[src/rtl/max_pkg.sv]
// Shared defaults and FSM encoding for the max_scan block.
package max_pkg;
    localparam int WIDTH_DEF = 4;
    localparam int CNT_W_DEF = 4;

    typedef enum logic [1:0] {
        IDLE = 2'd0,
        SCAN = 2'd1,
        DONE = 2'd2
    } state_t;
endpackage

[src/rtl/max_scan_if.sv]
// Scan request, data stream and result handshake for max_scan.
interface max_scan_if
    import max_pkg::*;
#(
    parameter int WIDTH = WIDTH_DEF,
    parameter int CNT_W = CNT_W_DEF
);
    logic             start;
    logic [CNT_W-1:0] len;
    logic             in_valid;
    logic [WIDTH-1:0] in_data;
    logic             in_ready;
    logic             out_valid;
    logic             out_ready;
    logic [WIDTH-1:0] out_max;
    logic [CNT_W-1:0] out_idx;
    logic             busy;

    modport master (
        output start, len, in_valid, in_data, out_ready,
        input  in_ready, out_valid, out_max, out_idx, busy
    );

    modport slave (
        input  start, len, in_valid, in_data, out_ready,
        output in_ready, out_valid, out_max, out_idx, busy
    );
endinterface

[src/rtl/max_scan_greater.sv]
// Unsigned strict greater-than comparator.
module greater #(
    parameter int WIDTH = 4
) (
    input  logic [WIDTH-1:0] i_a,
    input  logic [WIDTH-1:0] i_b,
    output logic             o_gt
);
    assign o_gt = i_a > i_b;
endmodule

[src/rtl/max_scan.sv]
// Streams len words and reports the maximum and the index of its first occurrence.
module max_scan
    import max_pkg::*;
#(
    parameter int WIDTH = WIDTH_DEF,
    parameter int CNT_W = CNT_W_DEF
) (
    input  logic       clk,
    input  logic       rst,
    max_scan_if.slave  bus
);
    localparam logic [CNT_W-1:0] ONE = CNT_W'(1);

    state_t           r_state;
    logic [CNT_W-1:0] r_len;
    logic [CNT_W-1:0] r_cnt;
    logic [WIDTH-1:0] r_max;
    logic [CNT_W-1:0] r_idx;
    logic             r_in_ready;
    logic             r_out_valid;
    logic             r_busy;

    logic w_gt;
    logic w_acc;
    logic w_last;

    greater #(.WIDTH(WIDTH)) u_gt (
        .i_a  (bus.in_data),
        .i_b  (r_max),
        .o_gt (w_gt)
    );

    // r_in_ready is high exactly in SCAN, so it doubles as the state qualifier.
    assign w_acc  = r_in_ready & bus.in_valid;
    assign w_last = (r_cnt == (r_len - ONE));

    always_ff @(posedge clk) begin
        if (rst) begin
            r_state     <= IDLE;
            r_len       <= '0;
            r_cnt       <= '0;
            r_max       <= '0;
            r_idx       <= '0;
            r_in_ready  <= 1'b0;
            r_out_valid <= 1'b0;
            r_busy      <= 1'b0;
        end else begin
            case (r_state)
                IDLE: begin
                    if (bus.start && (bus.len != '0)) begin
                        r_state    <= SCAN;
                        r_len      <= bus.len;
                        r_cnt      <= '0;
                        r_max      <= '0;
                        r_idx      <= '0;
                        r_in_ready <= 1'b1;
                        r_busy     <= 1'b1;
                    end
                end
                SCAN: begin
                    if (w_acc) begin
                        if ((r_cnt == '0) || w_gt) begin
                            r_max <= bus.in_data;
                            r_idx <= r_cnt;
                        end
                        // Counter parks at len-1 on the last beat so it never wraps.
                        if (w_last) begin
                            r_state     <= DONE;
                            r_in_ready  <= 1'b0;
                            r_out_valid <= 1'b1;
                        end else begin
                            r_cnt <= r_cnt + ONE;
                        end
                    end
                end
                DONE: begin
                    if (bus.out_ready) begin
                        r_state     <= IDLE;
                        r_out_valid <= 1'b0;
                        r_busy      <= 1'b0;
                    end
                end
                default: begin
                    r_state     <= IDLE;
                    r_in_ready  <= 1'b0;
                    r_out_valid <= 1'b0;
                    r_busy      <= 1'b0;
                end
            endcase
        end
    end

    assign bus.in_ready  = r_in_ready;
    assign bus.out_valid = r_out_valid;
    assign bus.out_max   = r_max;
    assign bus.out_idx   = r_idx;
    assign bus.busy      = r_busy;
endmodule

[src/flat_wrapper.sv]
// flat-port wrapper written by rule: the top's interface ports become plain ports
module max_scan_flat import max_pkg::*;
#(
    parameter int WIDTH = WIDTH_DEF,
    parameter int CNT_W = CNT_W_DEF
)
  (clk, rst, bus_start, bus_len, bus_in_valid, bus_in_data, bus_out_ready, bus_in_ready, bus_out_valid, bus_out_max, bus_out_idx, bus_busy);
  max_scan_if #(.WIDTH(WIDTH), .CNT_W(CNT_W)) bus_i ();
  input  logic clk;
  input  logic rst;
  input wire logic [$bits(bus_i.start)-1:0] bus_start;
  input wire logic [$bits(bus_i.len)-1:0] bus_len;
  input wire logic [$bits(bus_i.in_valid)-1:0] bus_in_valid;
  input wire logic [$bits(bus_i.in_data)-1:0] bus_in_data;
  input wire logic [$bits(bus_i.out_ready)-1:0] bus_out_ready;
  output wire logic [$bits(bus_i.in_ready)-1:0] bus_in_ready;
  output wire logic [$bits(bus_i.out_valid)-1:0] bus_out_valid;
  output wire logic [$bits(bus_i.out_max)-1:0] bus_out_max;
  output wire logic [$bits(bus_i.out_idx)-1:0] bus_out_idx;
  output wire logic [$bits(bus_i.busy)-1:0] bus_busy;
  assign bus_i.start = bus_start;
  assign bus_i.len = bus_len;
  assign bus_i.in_valid = bus_in_valid;
  assign bus_i.in_data = bus_in_data;
  assign bus_i.out_ready = bus_out_ready;
  assign bus_in_ready = bus_i.in_ready;
  assign bus_out_valid = bus_i.out_valid;
  assign bus_out_max = bus_i.out_max;
  assign bus_out_idx = bus_i.out_idx;
  assign bus_busy = bus_i.busy;
  max_scan #(.WIDTH(WIDTH), .CNT_W(CNT_W)) u_core (.clk(clk), .rst(rst), .bus(bus_i));
endmodule
[config.mk]
export PLATFORM = asap7
export DESIGN_NAME = max_scan_flat
export DESIGN_NICKNAME = d
export VERILOG_FILES = /design/src/rtl/max_pkg.sv /design/src/rtl/max_scan_if.sv /design/src/rtl/max_scan_greater.sv /design/src/rtl/max_scan.sv /design/src/flat_wrapper.sv
export SDC_FILE = /design/constraint.sdc
export NUM_CORES = 1
export LEC_CHECK = 0
export ABC_AREA = 1
export BUFFER_PORTS_ARGS = -buffer_cell BUFx2_ASAP7_75t_R
export CAP_MARGIN = 20
export CORE_AREA = 2 2 11.4 11.6
export CORNER = BC
export DETAILED_ROUTE_END_ITERATION = 8
export DIE_AREA = 0 0 13.4 13.6
export HOLD_SLACK_MARGIN = 2.0
export REMOVE_ABC_BUFFERS = 1
export SETUP_SLACK_MARGIN = 30.0
export SLEW_MARGIN = 40
export SYNTH_ARGS = -nofsm -noshare
export SYNTH_HDL_FRONTEND = slang
export SYNTH_HIERARCHICAL = 1
export SYNTH_MINIMUM_KEEP_SIZE = 0
export SYNTH_SLANG_ARGS = --single-unit
[constraint.sdc]
# times in ps, capacitances in fF
create_clock -name clk -period 250 [get_ports clk]
set_input_delay 25 -clock clk [delete_from_list [all_inputs] [get_ports clk]]
set_output_delay 25 -clock clk [all_outputs]
set_load 0.5 [all_outputs]
==> flow_summary.yaml, run 1 <==
run_status:
  status: "complete, no violations"
logic_synthesis:
  synth_commonest_cells: "30 x INVx1, 25 x NAND2x1, 22 x NOR2x1"
  synthesis.area_um2: 21.2
  yosysMostFrequentCell: "INVx1"
  syn_avg_cell_area_um2: 0.116
  async_flop_share_pct: 0
  ys_types: 25
  synth-main-ff-cell: "DFFHQNx1"
  synth_top_cell_by_area: "DFFHQNx1"
  post-synth-top-area-fraction_pct: 28.9
  synth-seq-area-share_pct: 28.9
  synth_cells: 183
  synth-seq-cells: 21
  netlist_top_cells_area: "DFFHQNx1 29%, OAI21x1 11%, NAND2x1 10%, NOR2x1 9.1%, AOI21x1 8.8%"
  ys_warn_count: 34
sta:
  fin_skew_ps: 2.77
  setup_viol: 0
  slew_headroom_pct: 68.5
  hold_ws_ps: 3.94
  rsz0062_at_grt: "no"
  hold_viol_final: 0
  tns_ps: 0
  finalMaxSlewViolations: 0
  fmax_mhz: 4740
  fin_crit_sh_pct: 84.4
  worstMarginPinSlew_ps: 101
  finalCriticalPeriod_ps: 211
finish:
  final_layout_size_suffix_gt1_share_pct: 30.0
  n_fill_cell: 401
  diodes: 0
  area_delta_synth_final_pct: 18.2
  final_core_util_pct: 29.2
  nNetsFinal: 221
  multi_input_area_um2: 13.1
  regArea_um2: 6.15
floorplanning:
  die_w_um: 13.4
  num_rows: 34
  initial_core_util_pct: 24.7
  io_pins: 24
  fp.coreArea_um2: 85.8
  die_y_um: 13.6
  dieArea_um2: 182
route:
  wirelength_m2_um: 146
  wl_m3_um: 175
  ant_nets: 0
  drtIter0Drc: 36
  wl_m4_um: 22
  wl_per_cell_um: 1.31
  drc: 0
  dr.pass1.iters: 2
  top_layer: "M5"
  vias: 1395
  viasPerCell: 5.07
  finalWirelength_um: 361
critical_path:
  crit_required_ps: 279
  cp_cell_sequence: "INVx4, NAND2x2, AOI21x1, AOI21x1, NAND2x2, AOI21x1, BUFx3, AND2x2, NOR2x1"
  critPathKind: "reg -> reg"
  crit_fanout: 16
  crit_slowest_cell: "DFFHQNx2"
  endpoint_kind: "flip-flop"
  slowest_delay_ps: 52
  start_kind: "flip-flop"
  cp_common_cell: "AOI21x1"
  r2r_slack_ps: 39
  cp.arrival_ps: 240
global_routing:
  grt_pass1_vias: 1346
  grt-ovfl-total: 0
  grtUsageTotal_pct: 2.55
  grt_pass1_wl_um: 613
  grt_start_max_net_pins: 17
place:
  numPortBuffers: 23
  post-dp-hpwl_um: 304
  place_congestion: 0.517
power:
  powerDensity_nw_per_um2: 14000
  leakage_nw: 14.5
  peakVddDrop_mv: 2.54
clocking:
  clk_latency_ps: 35
  cts-htree-levels: 1
  cts_buffer_depth: 2
  numCtsBuffers: 3
  ctsHoldBuffers: 0
  cts-root-buf: "BUFx2"
  clock-sinks: 21
  clkSlewWorstSetupHoldPaths_ps: 27
  tritoncts: "done"
hold_path:
  hold_path.class: "in -> reg"
flow_run:
  drv_cap: 0
==> power breakdown <==
part	total (W)	switching (W)	internal, W
logic	0.000119	0.0000690	0.0000499
registers	0.000149	0.00000844	0.000140
clock network	0.0000845	0.0000411	0.0000434
total	0.000352	0.000118	0.000233
==> registers in the layout, summed over array words and instances (netlist names) <==
register              count
u_core/bus.out_idx        4
u_core/bus.out_max        4
u_core/r_len              4
u_core/bus.out_valid      1
u_core/r_cnt              4
u_core/bus.in_ready       1
u_core/r_state            2
u_core/bus.busy           1
==> metal layers <==
layer	GRT usage, %	up-vias
M6	0	0
M4	0.978	19
M5	0.949	0
M2	5.43	715
M1	-	619
M3	5.01	42
M7	0	-
==> critical path, delay by kind of cell, from the launching register on <==
kind	cells	cell delay [ps]
buffers and inverters	2	39
AOI/OAI and AO/OA	3	43
and+or+nand+nor	4	66
DFF	1	52
==> per-stage QoR <==
stage / setup slack, ps / area [um2] / total power, W / instances
after floorplan: 29.7 / 20.7 / 0.000249 / 178
after global placement: 33.4 / 24.5 / 0.000272 / 270
after detailed placement: 29.3 / 24.5 / 0.000273 / 270
after CTS: 30.2 / 24.9 / 0.000354 / 274
after global routing: 30.2 / 25.1 / 0.000365 / 275
final: 39.0 / 25.1 / 0.000352 / 275
==> worst paths after layout <==
kind | start | endpoint | cells after the start
setup reg to reg | u_core/r_state[0]$_SDFFE_PP0P_ | u_core/bus.out_idx[2]$_SDFFE_PP0P_ | 9
hold / removal | bus_len[0] | u_core/r_len[0]$_SDFFE_PP0P_ | 2
hold reg to reg | u_core/bus.out_valid$_SDFFE_PP0P_ | u_core/bus.out_valid$_SDFFE_PP0P_ | 1
setup / recovery | u_core/r_state[0]$_SDFFE_PP0P_ | u_core/bus.out_idx[2]$_SDFFE_PP0P_ | 9
==> logic make-up after synthesis <==
logic type,Yosys count,synth area share (%)
and+or+nand+nor,72,33.1
buffers and inverters,38,9.28
AOI/OAI and AO/OA,48,25.7
xor gates and xnor gates,4,3.03
DFF,21,28.9
==> cell type report <==
type                    count  area share [%]
inverters                  33            6.05
multi-input cells         124            52.3
well taps                  68            7.91
repair buffers             25            7.39
flip-flops and latches     21            24.5
clock buffers               4            1.80
==> layout by cell type (no fill, tap or decap), drive strengths merged, types with 2 or more instances in the layout <==
| cell | count |
|---|---|
| AND2 | 12 |
| OA211 | 2 |
| DFFHQN | 21 |
| NAND2 | 28 |
| XOR2 | 4 |
| BUF | 29 |
| OR4 | 2 |
| NOR2 | 24 |
| AO21 | 4 |
| OAI21 | 20 |
| NAND3 | 3 |
| OA21 | 5 |
| INV | 33 |
| AOI21 | 16 |
==> timing repair <==
action,CTS,global route
setup buffers,0,1
setup endpoints to repair,0,8
resized for setup,0,2
Note: power is estimated with default switching activity, not from simulation.
==> run 2: changes to the inputs <==
==> constraint.sdc (replaced) <==
# times in ps, capacitances in fF
create_clock -name clk -period 200 [get_ports clk]
set_input_delay 20 -clock clk [delete_from_list [all_inputs] [get_ports clk]]
set_output_delay 20 -clock clk [all_outputs]
set_load 0.5 [all_outputs]
==> run 2 against run 1 <==
Compared with the run above:
- routed wire length up 13%
- fmax up 17%
- highest routed layer unchanged
- critical path type unchanged
- count of clock-buffer cells in the layout unchanged
- final cell count up 11%
- largest power group is now combinational logic
==> flow_summary.yaml, run 2 (synthesis results as in run 1) <==
finish:
  diodes: 0
  most-common-layout-cells: "30 x BUFx2, 29 x INVx1, 25 x BUFx3"
  final_core_util_pct: 32.9
  area_delta_synth_final_pct: 33.2
  instances_no_fill: 304
  nNetsFinal: 250
  final_common_cell: "BUFx2"
  final_layout_size_suffix_gt1_share_pct: 41.5
floorplanning:
  initial_core_util_pct: 24.7
  dieArea_um2: 182
  io_pins: 24
  die_y_um: 13.6
  fp.coreArea_um2: 85.8
  num_rows: 34
  die_w_um: 13.4
hold_path:
  min_path_cells: 2
  hp-start: "bus_len[3]"
  hold_path.class: "in -> reg"
  hold_path_end: "u_core/r_len[3]$_SDFFE_PP0P_"
power:
  peakVddDrop_mv: 3.40
  powerDensity_nw_per_um2: 16100
  leakage_nw: 18.2
global_routing:
  grt-ovfl-total: 0
  grt_pass1_vias: 1466
  grt_pass1_wl_um: 661
  grtUsageTotal_pct: 2.74
  grt_start_max_net_pins: 12
clocking:
  clkSlewWorstSetupHoldPaths_ps: 28
  clk_latency_ps: 35
  cts-root-buf: "BUFx2"
  tritoncts: "done"
  clock-sinks: 21
  cts-htree-levels: 1
  numCtsBuffers: 3
  cts_buffer_depth: 2
critical_path:
  crit_fanout: 7
  r2r_end: "u_core/r_cnt[0]$_SDFFE_PP0P_"
  r2r_slack_ps: 20
  crit_required_ps: 225
  crit-reg2reg-launch: "u_core/r_len[1]$_SDFFE_PP0P_"
  critPathKind: "reg -> reg"
  cp.arrival_ps: 205
  start_kind: "flip-flop"
  endpoint_kind: "flip-flop"
  ff2ff_path_depth: 8
sta:
  finalCriticalPeriod_ps: 180
  hold_ws_ps: 4.35
  worstMarginPinSlew_ps: 42.5
  fin_crit_sh_pct: 90.1
  slew_headroom_pct: 86.7
  tns_ps: 0
  finalMaxSlewViolations: 0
  hold_viol_final: 0
  fin_skew_ps: 2.47
  setup_viol: 0
  fmax_mhz: 5550
  rsz0062_at_grt: "yes"
route:
  finalWirelength_um: 409
  vias: 1550
  viasPerCell: 5.10
  drtIter0Drc: 17
  wl_m4_um: 20
  dr.pass1.iters: 2
  drc: 0
  wirelength_m2_um: 160
  ant_nets: 0
  wl_m3_um: 207
  wl_per_cell_um: 1.35
place:
  numPortBuffers: 23
  post-dp-hpwl_um: 313
  dp.cells: 281
  place_congestion: 0.500
flow_run:
  drv_cap: 0
run_status:
  status: "complete, no violations"
-- run 2: power by group --
part | switching, W | total (W) | internal (W)
sequential | 0.00000911 | 0.000185 | 0.000176
clock | 0.0000511 | 0.0000779 | 0.0000269
combinational | 0.0000998 | 0.000192 | 0.0000920
-- run 2: worst max-delay path by stage --
stage,from,endpoint,slack [ps],depth (start not counted)
after floorplan,u_core/r_state[0]$_SDFFE_PP0P_,u_core/bus.out_idx[0]$_SDFFE_PP0P_,-20,8
after global placement,u_core/r_len[1]$_SDFFE_PP0P_,u_core/r_cnt[1]$_SDFFE_PP0P_,5,8
after detailed placement,u_core/r_len[1]$_SDFFE_PP0P_,u_core/r_cnt[3]$_SDFFE_PP0P_,2,8
after CTS,u_core/r_len[1]$_SDFFE_PP0P_,u_core/r_cnt[0]$_SDFFE_PP0P_,16,8
after global routing,u_core/r_len[1]$_SDFFE_PP0P_,u_core/r_cnt[3]$_SDFFE_PP0P_,13,8
final,u_core/r_len[1]$_SDFFE_PP0P_,u_core/r_cnt[0]$_SDFFE_PP0P_,20,8
-- run 2: metrics by stage --
stage	setup WS (ps)	total power (W)	instance area [um2]
after global placement	5.19	0.000350	25.5
after global routing	12.7	0.000470	28.2
final	19.8	0.000455	28.2
after detailed placement	1.57	0.000351	25.5
after CTS	16.0	0.000447	27.4
after floorplan	-20.3	0.000311	20.7
-- run 2: metal layers --
metal  global-route usage, %  share of wire [%]  vias to the layer above
M1                         -                  -                      676
M2                      5.76                 39                      813
M3                      5.61                 51                       44
M4                     0.935                4.9                       17
M5                     0.926                4.9                        0
M6                         0                  0                        0
M7                         0                  0                        -
-- run 2: cell type report --
type                            count  area [um2]
Clock buffer                        4       0.292
Fill cell                         424        57.5
Inverter                           33        1.55
Multi-Input combinational cell    124        13.7
Sequential cell                    21        6.18
Tap cell                           68        1.98
Timing Repair Buffer               54        4.52
-- run 2: repair_timing --
action,CTS,global route
cloned,1,0
setup buffers,6,9
endpoints found under the hold margin,9,0
setup endpoints to repair,16,17
pin swaps,20,14
hold buffers,3,0
gates resized for setup,17,2
-- run 2: worst max-delay path: stages, from the launching register on --
cell,delay (ps)
DFFHQNx2,59
BUFx3,21
AOI21x1,10
OAI21x1,11
NAND2x2,16
NOR2x1,13
AOI21x1,21
NAND2x1,10
AOI21x1,9
==> run 3: changes to the inputs <==
--- a/config.mk
+++ b/config.mk
@@ -8,10 +8,10 @@
 export ABC_AREA = 1
 export BUFFER_PORTS_ARGS = -buffer_cell BUFx2_ASAP7_75t_R
 export CAP_MARGIN = 20
-export CORE_AREA = 2 2 11.4 11.6
+export CORE_AREA = 2 2 12.8 10.3
 export CORNER = BC
 export DETAILED_ROUTE_END_ITERATION = 8
-export DIE_AREA = 0 0 13.4 13.6
+export DIE_AREA = 0 0 14.8 12.3
 export HOLD_SLACK_MARGIN = 2.0
 export REMOVE_ABC_BUFFERS = 1
 export SETUP_SLACK_MARGIN = 30.0
==> run 3 against run 2 <==
Compared with the run above:
- combinational power hardly changed
- highest routed layer unchanged
- worst setup slack better by 1.7 ps
- first-iteration DRC count is 41% higher
- critical endpoint is now u_core/r_cnt[3]$_SDFFE_PP0P_
==> flow_summary.yaml, run 3 (synthesis results as in run 1) <==
run_status:
  status: "complete, no violations"
sta:
  fmax_mhz: 5600
  worstMarginPinSlew_ps: 108
  tns_ps: 0
  fin_skew_ps: 2.66
  fin_crit_sh_pct: 89.3
  finalCriticalPeriod_ps: 179
  finalWorstSetupSlack_ps: 21.4
  rsz0062_at_grt: "yes"
  finalMaxSlewViolations: 0
  hold_viol_final: 0
  setup_viol: 0
  slew_headroom_pct: 66.2
route:
  top_layer: "M5"
  vias: 1549
  viasPerCell: 5.30
  finalWirelength_um: 426
  wl_per_cell_um: 1.46
  drc: 0
  drtIter0Drc: 24
  wl_m4_um: 25
  wl_m3_um: 207
  ant_nets: 0
  wirelength_m2_um: 176
  dr.pass1.iters: 3
power:
  leakage_nw: 18.2
  total_power_w: 0.000501
  powerDensity_nw_per_um2: 17800
  peakVddDrop_mv: 5.17
floorplanning:
  fp.coreArea_um2: 87.0
  num_rows: 30
  io_pins: 24
  die_y_um: 12.3
  dieArea_um2: 182
  die_w_um: 14.8
  initial_core_util_pct: 24.4
clocking:
  clkSlewWorstSetupHoldPaths_ps: 19
  clock-sinks: 21
  numCtsBuffers: 3
  tritoncts: "done"
  cts-htree-levels: 1
  cts-root-buf: "BUFx4"
  cts_buffer_depth: 2
  clk_latency_ps: 40
finish:
  nNetsFinal: 246
  most-common-layout-cells: "28 x INVx1, 27 x BUFx2, 24 x NAND2x1"
  diodes: 0
  final_layout_size_suffix_gt1_share_pct: 40.5
  final_common_cell: "INVx1"
  fin_area_um2: 28.1
  area_delta_synth_final_pct: 32.4
  final_core_util_pct: 32.2
place:
  placed_cell_area_um2: 25.1
  post-dp-hpwl_um: 326
  place_congestion: 0.531
  numPortBuffers: 23
  place_ws_ps: 7.82
hold_path:
  hold_path.class: "in -> reg"
global_routing:
  grt-ovfl-total: 0
  grt_pass1_wl_um: 705
  grtUsageTotal_pct: 2.95
  grt_pass1_vias: 1528
  grt_start_max_net_pins: 13
critical_path:
  endpoint_kind: "flip-flop"
  crit_required_ps: 229
  cp.arrival_ps: 208
  start_kind: "flip-flop"
  crit_fanout: 7
  critPathKind: "reg -> reg"
flow_run:
  drv_cap: 0
## run 3: cell types whose count changed in the layout (fill, tap and decap cells not counted), sizes merged
| cell | delta |
|---|---|
| BUF | -4 |
## run 3: worst max-delay path, cell delays in order, from the launching register on
cell	delay, ps
DFFHQNx2	58
XOR2x2	25
NAND2x1	8
NAND2x1	8
NAND2x1	15
NOR2x1	13
AOI21x1	21
NAND2x1	11
AOI21x1	8
## run 3: report_power, final
part	total, W	internal [W]	switching [W]
sequential	0.000186	0.000176	0.00000985
combinational	0.000193	0.0000935	0.0000994
clock	0.000122	0.0000697	0.0000524
total	0.000501	0.000339	0.000162
## run 3: stage by stage
stage / std cells / hold slack (ps)
after floorplan: 178 / 14.7
after global placement: 271 / 36.1
after detailed placement: 271 / 36.5
after CTS: 290 / 2.76
after global routing: 292 / 2.62
final: 292 / 3.13
## run 3: layout make-up
type	count	area [um2]
clock buffers	4	0.539
fillers	435	59.0
flip-flops and latches	21	6.18
repair buffers	50	4.33
multi-input cells	124	13.7
well taps	60	1.75
inverters	33	1.56
## run 3: path summary, 6_finish.rpt
kind	startpoint	endpoint	cells after the start	slack [ps]
worst min register to register	u_core/bus.out_valid$_SDFFE_PP0P_	u_core/bus.out_valid$_SDFFE_PP0P_	1	37
worst max register to register	u_core/r_len[1]$_SDFFE_PP0P_	u_core/r_cnt[3]$_SDFFE_PP0P_	8	21
worst min-delay path	bus_len[1]	u_core/r_len[1]$_SDFFE_PP0P_	2	3
worst max-delay path	u_core/r_len[1]$_SDFFE_PP0P_	u_core/r_cnt[3]$_SDFFE_PP0P_	8	21
## run 3: timing repair
action / in CTS / in global routing
endpoints found under the hold margin: 10 / 0
resized for setup: 18 / 2
endpoints found under the setup margin: 14 / 16
setup buffers: 10 / 2
hold buffers: 4 / 0
gates cloned: 1 / 0
pin swaps: 20 / 24
## run 3: layer usage
metal | track usage (%) | up-vias
M1 | - | 668
M2 | 6.38 | 806
M3 | 5.91 | 57
M4 | 1.25 | 18
M5 | 0.761 | 0
M6 | 0 | 0
M7 | 0 | -
